$ cat src/rtl/path_deque_if.sv
// ============================================================================
// Module   : path_deque_if
// Purpose  : Solver <-> path memory bus: commands in, popped/replayed moves out.
//            Optional PATH_STAT_EN adds path_len / peak_len.
// Revision : 1.0  initial release
// ============================================================================
`default_nettype none

interface path_deque_if #(
  parameter int AW = 8
);
  logic       clr;
  logic       push;
  logic       pop;
  logic       qpop;
  logic [1:0] din;
  logic       up;
  logic       right;
  logic       left;
  logic       down;
  logic [1:0] move_dir;
  logic       move_valid;
  logic       err;
  logic       full;
  logic       empty;
`ifdef PATH_STAT_EN
  logic [AW:0] path_len;
  logic [AW:0] peak_len;
`endif

  modport master (
    output clr, push, pop, qpop, din,
    input  up, right, left, down, move_dir, move_valid, err, full, empty
`ifdef PATH_STAT_EN
    , input path_len, peak_len
`endif
  );

  modport slave (
    input  clr, push, pop, qpop, din,
    output up, right, left, down, move_dir, move_valid, err, full, empty
`ifdef PATH_STAT_EN
    , output path_len, peak_len
`endif
  );
endinterface

`default_nettype wire

$ cat src/rtl/path_deque.sv
// ============================================================================
// Module   : path_deque
// Purpose  : Circular stack/queue of 2-bit maze moves; LIFO backtrack, FIFO replay.
//            Optional macro PATH_STAT_EN adds path_len / peak_len outputs.
// Revision : 1.0  initial release
// ============================================================================
`default_nettype none

module path_deque #(
  parameter int DEPTH = 256,
  parameter int AW    = 8
) (
  input  logic          clk,
  input  logic          rst,
  path_deque_if.slave   bus
);
  localparam logic [AW:0] c_full_cnt = (AW+1)'(DEPTH);

  logic [1:0]    r_mem [DEPTH];
  logic [AW-1:0] r_head;
  logic [AW-1:0] r_tail;
  logic [AW:0]   r_count;
  logic [3:0]    r_oh;
  logic [1:0]    r_move_dir;
  logic          r_move_valid;
  logic          r_err;
`ifdef PATH_STAT_EN
  logic [AW:0]   r_peak;
`endif

  logic          w_empty;
  logic          w_full;
  logic          w_wr_en;
  logic [AW-1:0] w_top;
  logic [AW-1:0] w_wr_addr;
  logic [1:0]    w_top_dir;
  logic [1:0]    w_head_dir;
  logic [AW:0]   w_cnt_inc;

  // {up,right,left,down}
  function automatic logic [3:0] decode(input logic [1:0] d);
    logic [3:0] oh;
    case (d)
      2'b00:   oh = 4'b1000;
      2'b01:   oh = 4'b0100;
      2'b10:   oh = 4'b0010;
      default: oh = 4'b0001;
    endcase
    return oh;
  endfunction

  always_comb begin
    w_empty    = (r_count == '0);
    w_full     = (r_count == c_full_cnt);
    w_top      = r_tail - 1'b1;
    w_top_dir  = r_mem[w_top];
    w_head_dir = r_mem[r_head];
    w_cnt_inc  = r_count + 1'b1;
    w_wr_en    = 1'b0;
    w_wr_addr  = r_tail;
    // Replace (pop+push) overwrites the current top instead of appending.
    if (!rst && !bus.clr) begin
      if (bus.pop) begin
        if (bus.push && !w_empty) begin
          w_wr_en   = 1'b1;
          w_wr_addr = w_top;
        end
      end else if (bus.push && !w_full) begin
        w_wr_en = 1'b1;
      end
    end
  end

  always_ff @(posedge clk) begin
    if (w_wr_en) begin
      r_mem[w_wr_addr] <= bus.din;
    end
  end

  always_ff @(posedge clk or posedge rst) begin
    if (rst) begin
      r_head       <= '0;
      r_tail       <= '0;
      r_count      <= '0;
      r_oh         <= '0;
      r_move_dir   <= 2'b00;
      r_move_valid <= 1'b0;
      r_err        <= 1'b0;
`ifdef PATH_STAT_EN
      r_peak       <= '0;
`endif
    end else if (bus.clr) begin
      r_head       <= '0;
      r_tail       <= '0;
      r_count      <= '0;
      r_oh         <= '0;
      r_move_dir   <= 2'b00;
      r_move_valid <= 1'b0;
      r_err        <= 1'b0;
`ifdef PATH_STAT_EN
      r_peak       <= '0;
`endif
    end else begin
      r_move_valid <= 1'b0;
      if (bus.pop) begin
        if (w_empty) begin
          r_err <= 1'b1;
          r_oh  <= '0;
        end else begin
          r_oh  <= decode(w_top_dir);
          r_err <= 1'b0;
          if (!bus.push) begin
            r_tail  <= w_top;
            r_count <= r_count - 1'b1;
          end
        end
      end else if (bus.push) begin
        // A push into a full deque is silently dropped, err untouched.
        if (!w_full) begin
          r_tail  <= r_tail + 1'b1;
          r_count <= w_cnt_inc;
          r_err   <= 1'b0;
`ifdef PATH_STAT_EN
          if (w_cnt_inc > r_peak) begin
            r_peak <= w_cnt_inc;
          end
`endif
        end
      end else if (bus.qpop) begin
        if (w_empty) begin
          r_err <= 1'b1;
        end else begin
          r_move_dir   <= w_head_dir;
          r_move_valid <= 1'b1;
          r_head       <= r_head + 1'b1;
          r_count      <= r_count - 1'b1;
          r_err        <= 1'b0;
        end
      end
    end
  end

  assign bus.up         = r_oh[3];
  assign bus.right      = r_oh[2];
  assign bus.left       = r_oh[1];
  assign bus.down       = r_oh[0];
  assign bus.move_dir   = r_move_dir;
  assign bus.move_valid = r_move_valid;
  assign bus.err        = r_err;
  assign bus.full       = w_full;
  assign bus.empty      = w_empty;
`ifdef PATH_STAT_EN
  assign bus.path_len   = r_count;
  assign bus.peak_len   = r_peak;
`endif

endmodule

`default_nettype wire
$ cat src/flat_wrapper.sv
// flat-port wrapper written by rule: the top's interface ports become plain ports
module path_deque_flat 
#(
  parameter int DEPTH = 256,
  parameter int AW    = 8
)
  (clk, rst, bus_clr, bus_push, bus_pop, bus_qpop, bus_din, bus_up, bus_right, bus_left, bus_down, bus_move_dir, bus_move_valid, bus_err, bus_full, bus_empty);
  path_deque_if #(.AW(AW)) bus_i ();
  input  logic clk;
  input  logic rst;
  input wire logic [$bits(bus_i.clr)-1:0] bus_clr;
  input wire logic [$bits(bus_i.push)-1:0] bus_push;
  input wire logic [$bits(bus_i.pop)-1:0] bus_pop;
  input wire logic [$bits(bus_i.qpop)-1:0] bus_qpop;
  input wire logic [$bits(bus_i.din)-1:0] bus_din;
  output wire logic [$bits(bus_i.up)-1:0] bus_up;
  output wire logic [$bits(bus_i.right)-1:0] bus_right;
  output wire logic [$bits(bus_i.left)-1:0] bus_left;
  output wire logic [$bits(bus_i.down)-1:0] bus_down;
  output wire logic [$bits(bus_i.move_dir)-1:0] bus_move_dir;
  output wire logic [$bits(bus_i.move_valid)-1:0] bus_move_valid;
  output wire logic [$bits(bus_i.err)-1:0] bus_err;
  output wire logic [$bits(bus_i.full)-1:0] bus_full;
  output wire logic [$bits(bus_i.empty)-1:0] bus_empty;
  assign bus_i.clr = bus_clr;
  assign bus_i.push = bus_push;
  assign bus_i.pop = bus_pop;
  assign bus_i.qpop = bus_qpop;
  assign bus_i.din = bus_din;
  assign bus_up = bus_i.up;
  assign bus_right = bus_i.right;
  assign bus_left = bus_i.left;
  assign bus_down = bus_i.down;
  assign bus_move_dir = bus_i.move_dir;
  assign bus_move_valid = bus_i.move_valid;
  assign bus_err = bus_i.err;
  assign bus_full = bus_i.full;
  assign bus_empty = bus_i.empty;
  path_deque #(.DEPTH(DEPTH), .AW(AW)) u_core (.clk(clk), .rst(rst), .bus(bus_i));
endmodule
$ cat config.mk
export PLATFORM = asap7
export DESIGN_NAME = path_deque_flat
export DESIGN_NICKNAME = d
export VERILOG_FILES = /design/src/rtl/path_deque_if.sv /design/src/rtl/path_deque.sv /design/src/flat_wrapper.sv
export SDC_FILE = /design/constraint.sdc
export NUM_CORES = 1
export LEC_CHECK = 0
export BUFFER_PORTS_ARGS = -buffer_cell BUFx2_ASAP7_75t_R
export CORE_ASPECT_RATIO = 1.5
export CORE_MARGIN = 2.5
export CORE_UTILIZATION = 40
export CORNER = WC
export CTS_CLUSTER_DIAMETER = 10
export DETAILED_ROUTE_END_ITERATION = 7
export HOLD_SLACK_MARGIN = 2.0
export RECOVER_POWER = 50
export SYNTH_ARGS = -nofsm -noshare
export SYNTH_HDL_FRONTEND = slang
export SYNTH_SLANG_ARGS = --single-unit
$ cat constraint.sdc
# times in ps, capacitances in fF
create_clock -name clk -period 800 [get_ports clk]
set_input_delay 40 -clock clk [delete_from_list [all_inputs] [get_ports clk]]
set_output_delay 40 -clock clk [all_outputs]
set_load 10 [all_outputs]
==> impl_metrics.toml, run 1 <==
[status]
status = "finished, violations left"
violations = "max-slew violations"

[timing]
tns_ps = 0
post-route-worst-setup-slack_ps = 25.7
fin_crit_ps = 774
finalCritPeriodShare_pct = 96.8
fin_skew_ps = 13.5
rsz0062_at_grt = "no"
finalHoldViolCount = 0
worst_hold_slack_ps = 17.3
fmax_mhz = 1290
slew_headroom_pct = -48.6
slew_viol_final = 34
worst_pin_slew_ps = 476
setup_viol = 0

[grt]
grt_max_degree = 81
grt_usage_pct = 10.4
grt_pass1_vias = 34520
grt_overflow = 0
grt_pass1_wl_mm = 21.7

[floorplanning]
die_h_um = 48.9
die_w_um = 34.3
io_pins = 18
dieArea_mm2 = 0.00168
start_util_pct = 40.3
fp-row-count = 162
core_mm2 = 0.00128

[final_layout]
finalNonFillerCells = 4550
post_route_cells_drive_above_1_share_pct = 40.6
fillers = 6619
area_growth_syn_to_layout_pct = 3.24
stdcell_area_um2 = 532
insertedDiodeCount = 0
layout.nets = 4128

[clock_tree]
clkTransAtPathRegs_ps = 24
clk_latency_ps = 126
cts-buffers-inserted = 31
cts_setup_buffers = 0
cts_sinks = 545
root_buffer = "BUFx16f"
cts.repair.resized = 0
cts_tree = "built"
htree_num_levels = 1
clk_path_buf_depth = 3

[route]
post_drt_wl_per_cell_um = 3.34
vias_per_cell = 8.77
drt_iter0_drc = 1094
num_vias = 39917
ant_nets = 0
first_pass_iters = 5
drt_wl_total_mm = 15.2
drcViolationCount = 0

[place]
place_inst = 4483
dpl_worst_slack_ps = 45.2
dp_hpwl_mm = 10.0
io_buffers = 17
place_congestion = 0.607
placedInstanceArea_um2 = 516

[synth]
synth_most_common_cell = "OA21x2"
yosysSeqAreaShare_pct = 31.4
yosysWarningCount = 1
synthFlopType = "DFFHQNx1"
synthCells = 4279
yosysTopAreaCell = "DFFHQNx1"
yosysTopAreaCellShare_pct = 29.0
syn-cell-area_um2 = 515
synthTopCellsByCount = "540 x OA21x2, 518 x OAI21x1, 512 x DFFHQNx1"
synth.distinct_cells = 44
synthTopCellsByArea = "DFFHQNx1 29%, OAI21x1 12%, OA21x2 11%, OA211x2 7.9%, NAND2x1 5.9%"
ys_ff_latch = 545
ys_async_sr_fraction_pct = 6.06
synth_area_per_cell_um2 = 0.120

[pwr]
netSwitchingPower_uw = 902
pwr-share-clk_pct = 24.3
p_leak_uw = 7.21
p_int_uw = 1460
comb_power_share_pct = 43.8
p_per_area_mw_per_mm2 = 4470
ir_worst_vdd_mv = 3.68
p_sw_share_pct = 38.0
pwr-share-seq_pct = 31.9

[setup_path]
path_max_fanout = 48
ff2ff_path_depth = 10
cp-start-kind = "flip-flop"
worstPathRequired_ps = 898
r2r_slack_ps = 26
cp.arrival_ps = 872
end_kind = "flip-flop"
path_class = "reg -> reg"

[hold_path]
hold_path_class = "in -> reg"
worstHoldPathCells = 3

[run]
drv_cap = 0
==> path summary, 6_finish.rpt <==
path	from	end
setup / recovery	u_core.r_count[3]	u_core.r_mem[250][0]
hold / removal	bus_din[0]	u_core.r_mem[142][0]
setup reg to reg	u_core.r_count[3]	u_core.r_mem[250][0]
hold reg to reg	u_core.r_oh[3]	u_core.r_oh[3]
max in group asynchronous	rst	u_core.r_tail[2]
min in group asynchronous	rst	u_core.r_count[5]
==> sequential cells by signal (all words and copies together) (netlist names) <==
signal	cells
u_core.r_head	8
u_core.bus.err	1
u_core.r_oh	4
u_core.bus.move_dir	2
u_core.bus.move_valid	1
u_core.r_count	9
u_core.r_mem	512
u_core.r_tail	8
==> through the flow <==
stage          total power [µW]  util [%]
2_1_floorplan              1580         -
3_3_place_gp               1810      40.4
3_5_place_dp               1810      40.4
4_1_cts                    2370      41.7
5_1_grt                    2420      41.6
6_report                   2370      41.6
==> kinds of logic after synthesis <==
kind of cell | count (synthesis) | synth area share (%)
other cells | 1 | 0.00849
buf+inv | 783 | 9.45
xor+xnor | 22 | 0.688
compound gates | 1756 | 38.3
flops | 545 | 31.4
simple gates | 1172 | 20.2
==> critical path, stage by stage, from the launching register on <==
cell and delay (ps):
DFFASRHQNx1 105, AND5x1 98, AND5x2 76, BUFx2 61
OR3x1 49, OA21x2 50, BUFx2 43, OR4x1 28
BUFx3 111, OR2x2 73, OA21x2 32
==> power groups by stage <==
stage	Clock, µW	Sequential [µW]	Combinational (µW)
2_1_floorplan	0	765	819
3_3_place_gp	0	779	1030
3_5_place_dp	0	779	1030
4_1_cts	579	758	1040
5_1_grt	596	760	1060
6_report	578	757	1040
==> area by class of cell <==
type,instances,area (µm²),area share [%]
tap,406,11.8,2.23
timing repair buffer,221,21.0,3.95
multi-input combinational,2950,304,57.2
sequential,545,162,30.4
clock inverter,16,1.75,0.329
clock buffer,41,14.7,2.77
inverter,338,15.0,2.82
tie,33,1.44,0.271
==> placed cells by master (no fill, tap or decap), types with 29 or more instances in the layout <==
| master | Yosys | layout |
|---|---|---|
| AND2x2 | 144 | 144 |
| AND3x1 | 100 | 100 |
| AO21x1 | 189 | 189 |
| AO32x1 | 35 | 35 |
| BUFx2 | 370 | 114 |
| BUFx3 | 69 | 45 |
| BUFx6f | 5 | 45 |
| DFFASRHQNx1 | 33 | 33 |
| DFFHQNx1 | 512 | 512 |
| INVx1 | 337 | 330 |
| NAND2x1 | 345 | 345 |
| NOR2x1 | 35 | 35 |
| OA211x2 | 347 | 347 |
| OA21x2 | 540 | 540 |
| OA222x2 | 29 | 29 |
| OAI21x1 | 518 | 518 |
| OR2x2 | 272 | 272 |
| OR3x1 | 230 | 230 |
| OR4x1 | 29 | 29 |
| TIEHIx1 | 1 | 33 |
==> per-layer routing <==
layer,share of wire [%],wire length (µm),GRT usage [%],vias up
M7,0,0,0,-
M1,-,-,-,14540
M6,0,0,0,0
M2,35,5290,22.2,22818
M4,8.9,1350,1.45,219
M5,2.5,378,1.84,0
M3,54,8190,24.1,2340
==> repair_timing <==
item | in CTS | in global routing
endpoints found under the setup margin | 0 | 0
hold buffers | 9 | 1
hold endpoints to repair | 54 | 1
(Power assumes the default switching activity.)
==> inputs of run 2 (changes only) <==
--- a/config.mk
+++ b/config.mk
@@ -10,6 +10,7 @@
 export CORE_MARGIN = 2.5
 export CORE_UTILIZATION = 40
 export CORNER = WC
+export CTS_BUF_LIST = BUFx4_ASAP7_75t_R BUFx8_ASAP7_75t_R BUFx16f_ASAP7_75t_R
 export CTS_CLUSTER_DIAMETER = 10
 export DETAILED_ROUTE_END_ITERATION = 7
 export HOLD_SLACK_MARGIN = 2.0
==> run 2 against run 1 <==
Effect of this change:
- the flow still finishes with violations (max-slew violations)
- clock skew grew 0.12 ps
- utilization shrank 0.30 points
- first-iteration DRC count grew 0.73%
- final area shrank 0.72%
- clock power shrank 18%
- setup slack lost 2.5 ps
- critical path depth is the same
- critical endpoint is now u_core.r_mem[172][1]
- largest power group unchanged
- highest routed layer unchanged
==> impl_metrics.toml, run 2 (synthesis results as in run 1) <==
[floorplanning]
dieArea_mm2 = 0.00168
core_mm2 = 0.00128
io_pins = 18
die_h_um = 48.9
fp-row-count = 162
start_util_pct = 40.3
die_w_um = 34.3

[status]
violations = "max-slew violations"
status = "finished, violations left"

[final_layout]
top_register = "u_core.r_mem"
area_growth_syn_to_layout_pct = 2.49
stdcell_area_um2 = 528
insertedDiodeCount = 0
biggestRegsByFlops = "u_core.r_mem x512, u_core.r_count x9"
layout.nets = 4126
post_route_cells_drive_above_1_share_pct = 40.6
final_cell_mix = "540 x OA21x2, 518 x OAI21x1, 512 x DFFHQNx1, 347 x OA211x2, 345 x NAND2x1"
final_common_cell = "OA21x2"
largest_reg_flops = 512

[hold_path]
hold_path_class = "in -> reg"
worstHoldPathCells = 2

[place]
io_buffers = 17
placedInstanceArea_um2 = 516
place_congestion = 0.607
dp_hpwl_mm = 10.0

[timing]
finalCritPeriodShare_pct = 97.1
tns_ps = 0
slew_headroom_pct = -52.2
finalHoldViolCount = 0
fmax_mhz = 1290
fin_crit_ps = 777
slew_viol_final = 34
setup_viol = 0
worst_pin_slew_ps = 487
fin_skew_ps = 13.6
rsz0062_at_grt = "no"

[setup_path]
path_class = "reg -> reg"
cp-start-kind = "flip-flop"
ff2ff_path_depth = 10
cp.arrival_ps = 870
path_max_fanout = 40
end_kind = "flip-flop"
worstPathRequired_ps = 893

[clock_tree]
cts_tree = "built"
clk_path_buf_depth = 3
root_buffer = "BUFx16f"
cts-buffers-inserted = 31
cts_sinks = 545
cts_setup_buffers = 0
clkTransAtPathRegs_ps = 25
clk_latency_ps = 120
htree_num_levels = 1

[route]
post_drt_wl_per_cell_um = 3.35
drcViolationCount = 0
drt_wl_total_mm = 15.2
first_pass_iters = 4
num_vias = 40074
drt_iter0_drc = 1102
vias_per_cell = 8.81
ant_nets = 0

[grt]
grt_pass1_vias = 34518
grt_pass1_wl_mm = 21.7
grt_usage_pct = 10.4
grt_overflow = 0
grt_max_degree = 81

[pwr]
p_per_area_mw_per_mm2 = 4310
ir_worst_vdd_mv = 3.66
pwr-share-seq_pct = 33.3
comb_power_share_pct = 45.8
p_sw_share_pct = 39.7
p_int_uw = 1360
pwr-share-clk_pct = 20.9
netSwitchingPower_uw = 902
p_leak_uw = 7.12

[run]
drv_cap = 0
-- run 2: cell types whose count changed in the layout (fill, tap and decap cells not counted), moves of 3 or more --
cell     before  now
BUFx16f       3   31
BUFx24       28    0
BUFx2       114  108
BUFx10        5    0
INVx2         4    9
BUFx4f        3    0
BUFx8         2    5
-- run 2: power by group through the flow --
stage | Sequential, µW | Clock (µW) | Combinational, µW
floorplan | 765 | 0 | 819
global placement | 779 | 0 | 1030
detailed placement | 779 | 0 | 1030
CTS | 758 | 477 | 1040
global route | 760 | 494 | 1060
finish | 757 | 474 | 1040
-- run 2: stage by stage --
stage	total power [µW]	worst slack, ps	hold WS (ps)	cells	util (%)
floorplan	1580	134	79.6	4311	-
global placement	1810	48.0	91.9	4483	40.4
detailed placement	1810	45.2	91.6	4483	40.4
CTS	2270	39.6	4.00	4548	41.4
global route	2320	9.90	6.03	4548	41.3
finish	2270	23.2	11.3	4548	41.3
-- run 2: layer usage --
metal	routed length, µm	track usage, %	vias to the layer above	share of wire, %
M1	-	-	14536	-
M2	5270	22.2	23012	35
M3	8230	24.2	2328	54
M4	1360	1.39	198	8.9
M5	352	1.79	0	2.3
M6	0	0	0	0
M7	0	0	-	0
-- run 2: final cells by class --
cell class	count	area, µm²
clock inverter	21	2.04
inverter	338	15.0
multi-input combinational	2950	304
tap	406	11.8
sequential	545	162
clock buffer	36	10.7
tie	33	1.44
fill	6642	750
timing repair buffer	219	20.9
-- run 2: what timing repair did --
| action | 4_1_cts | 5_1_grt |
|---|---|---|
| hold buffers | 8 | 0 |
| endpoints found under the hold margin | 49 | 0 |
| gates resized for setup | 0 | 0 |
| endpoints found under the setup margin | 0 | 0 |
-- run 2: path summary, 6_finish.rpt --
check	slack, ps	startpoint	to
worst min-delay path	11	bus_din[1]	u_core.r_mem[24][1]
min in group asynchronous	87	rst	u_core.r_count[7]
worst min register to register	93	u_core.r_oh[3]	u_core.r_oh[3]
worst max register to register	23	u_core.r_tail[0]	u_core.r_mem[172][1]
worst max-delay path	23	u_core.r_tail[0]	u_core.r_mem[172][1]
max in group asynchronous	619	rst	u_core.r_head[4]
-- run 2: critical path: stages (launching register included) --
cell and delay [ps]:
DFFASRHQNx1 132, AND3x1 80, AND4x1 60, AND2x2 40, XNOR2x2 64, NAND2x1 32, OA21x2 58, OR4x1 49
BUFx3 101, OR2x2 72, OA21x2 33
==> inputs of run 3 (changes only) <==
==> constraint.sdc (replaced) <==
# times in ps, capacitances in fF
create_clock -name clk -period 725 [get_ports clk]
set_input_delay 36.25 -clock clk [delete_from_list [all_inputs] [get_ports clk]]
set_output_delay 36.25 -clock clk [all_outputs]
set_load 10 [all_outputs]
==> run 3 against run 2 <==
Effect of this change:
- the run ends with max-slew violations, negative setup slack unresolved
- highest routed layer is now M7
- flip-flop and latch count stayed put
- non-clock buffer count is 81 higher
- final area is 1.8% higher
- clock power is 12% higher
- setup slack worse by 26 ps
- first-iteration DRC count is 17% lower
- critical endpoint is now u_core.r_oh[1]
- power is 12% higher
- via count is 0.17% lower
- utilization is 0.74 points higher
- maximum frequency is 6.7% higher
- die area stayed put
==> impl_metrics.toml, run 3 (synthesis results as in run 1) <==
[floorplanning]
dieArea_mm2 = 0.00168
start_util_pct = 40.3
fp-row-count = 162
io_pins = 18
die_w_um = 34.3
die_h_um = 48.9
core_mm2 = 0.00128

[hold_path]
worstHoldPathCells = 2
hold_path_class = "in -> reg"
hold_path_startpoint = "bus_din[0]"
whs_endpoint = "u_core.r_mem[140][0]"

[final_layout]
regArea_um2 = 162
area_growth_syn_to_layout_pct = 4.33
final_common_cell = "OA21x2"
layout.nets = 4206
stdcell_area_um2 = 537
post_route_cells_drive_above_1_share_pct = 41.8
multi_input_area_um2 = 304
fillers = 6495
top_register = "u_core.r_mem"
final_cell_mix = "540 x OA21x2, 518 x OAI21x1, 512 x DFFHQNx1, 347 x OA211x2, 345 x NAND2x1"
largest_reg_flops = 512
biggestRegsByFlops = "u_core.r_mem x512, u_core.r_count x9"
insertedDiodeCount = 0

[timing]
tns_ps = -6.77
finalHoldViolCount = 0
slew_headroom_pct = -52.4
post-route-worst-setup-slack_ps = -3.12
rsz0062_at_grt = "yes"
slew_viol_final = 34
worst_hold_slack_ps = 9.27
fmax_mhz = 1370
setup_viol = 4
finalCritPeriodShare_pct = 100
worst_pin_slew_ps = 488
fin_skew_ps = 13.3
fin_crit_ps = 728

[setup_path]
path_class = "reg -> reg"
r2r-start = "u_core.r_tail[1]"
reg2reg_to = "u_core.r_oh[1]"
cp.arrival_ps = 812
end_kind = "flip-flop"
path_max_fanout = 33
worstPathRequired_ps = 809
cp-start-kind = "flip-flop"
ff2ff_path_depth = 10
r2r_slack_ps = -3

[route]
ant_nets = 0
top_layer_used = "M7"
vias_per_cell = 8.65
num_vias = 40006
wirelength_m2_mm = 5.33
drt_iter0_drc = 912
routed-wl-m3_mm = 8.20
first_pass_iters = 7
drcViolationCount = 0
drt_wl_total_mm = 15.3
post_drt_wl_per_cell_um = 3.31
dr_wl_m4_mm = 1.37

[pwr]
p_leak_uw = 7.34
ir_worst_vdd_mv = 3.05
power_uw = 2540
p_per_area_mw_per_mm2 = 4730

[clock_tree]
root_buffer = "BUFx16f"
cts-buffers-inserted = 30
clk_latency_ps = 119
cts_sinks = 545
clk_path_buf_depth = 3
clkTransAtPathRegs_ps = 26
cts_tree = "built"
htree_num_levels = 1

[grt]
grt_max_degree = 94
grt_pass1_vias = 34402
grt_usage_pct = 10.4
grt_pass1_wl_mm = 21.7
grt_overflow = 0

[status]
violations = "max-slew violations, negative setup slack"
status = "finished, violations left"

[run]
drv_cap = 0

[place]
placedInstanceArea_um2 = 524
place_congestion = 0.628
io_buffers = 17
dp_hpwl_mm = 10.5
-- run 3: worst max path at each step --
stage                                 to              from  slack (ps)  cells past startpoint
floorplan                 u_core.r_oh[0]  u_core.r_tail[2]          59                     11
global placement          u_core.r_oh[1]  u_core.r_tail[0]           1                     11
detailed placement        u_core.r_oh[1]  u_core.r_tail[0]          -3                     11
CTS                       u_core.r_oh[1]  u_core.r_tail[1]           2                     11
global route        u_core.r_mem[173][1]  u_core.r_tail[0]          -9                     10
finish                    u_core.r_oh[1]  u_core.r_tail[1]          -3                     10
-- run 3: layout make-up --
cell class              instances  share of cell area (%)
tie cells                      33                   0.269
flip-flops and latches        545                    30.1
clock buffers                  39                    2.15
repair buffers                300                    5.51
clock inverters                15                   0.296
well taps                     406                    2.20
inverters                     338                    2.79
multi-input cells            2950                    56.7
-- run 3: routing by layer --
layer,global-route usage (%),up-vias
M5,1.90,6
M3,24.1,2377
M4,1.64,239
M1,-,14694
M2,22.2,22686
M7,0.0791,-
M6,0.0109,4
-- run 3: what timing repair did --
item | 4_1_cts | 5_1_grt
endpoints found under the hold margin | 57 | 0
gates resized for setup | 4 | 16
setup buffers | 0 | 3
pin swaps | 0 | 1
hold buffers | 8 | 0
endpoints found under the setup margin | 2 | 200
-- run 3: power by group --
| group | internal, µW | switching (µW) |
|---|---|---|
| Sequential | 775 | 56.1 |
| Combinational | 505 | 664 |
| Clock | 272 | 261 |
| Total | 1550 | 981 |
-- run 3: worst max-delay path: stages, from the launching register on --
cell and delay (ps):
DFFASRHQNx1 121, AND3x1 63, BUFx6f 62, AO21x1 44
OA211x2 54, OR4x1 62, AO32x1 58, OA221x2 63
OR4x1 76, OR3x1 56, OAI22x1 22
-- run 3: stage by stage --
step	std cells	utilization, %	setup WS [ps]
2_1_floorplan	4311	-	59.3
3_3_place_gp	4562	41.0	1.45
3_5_place_dp	4562	41.0	-3.00
4_1_cts	4624	42.1	2.32
5_1_grt	4626	42.0	-8.88
6_report	4626	42.0	-3.12
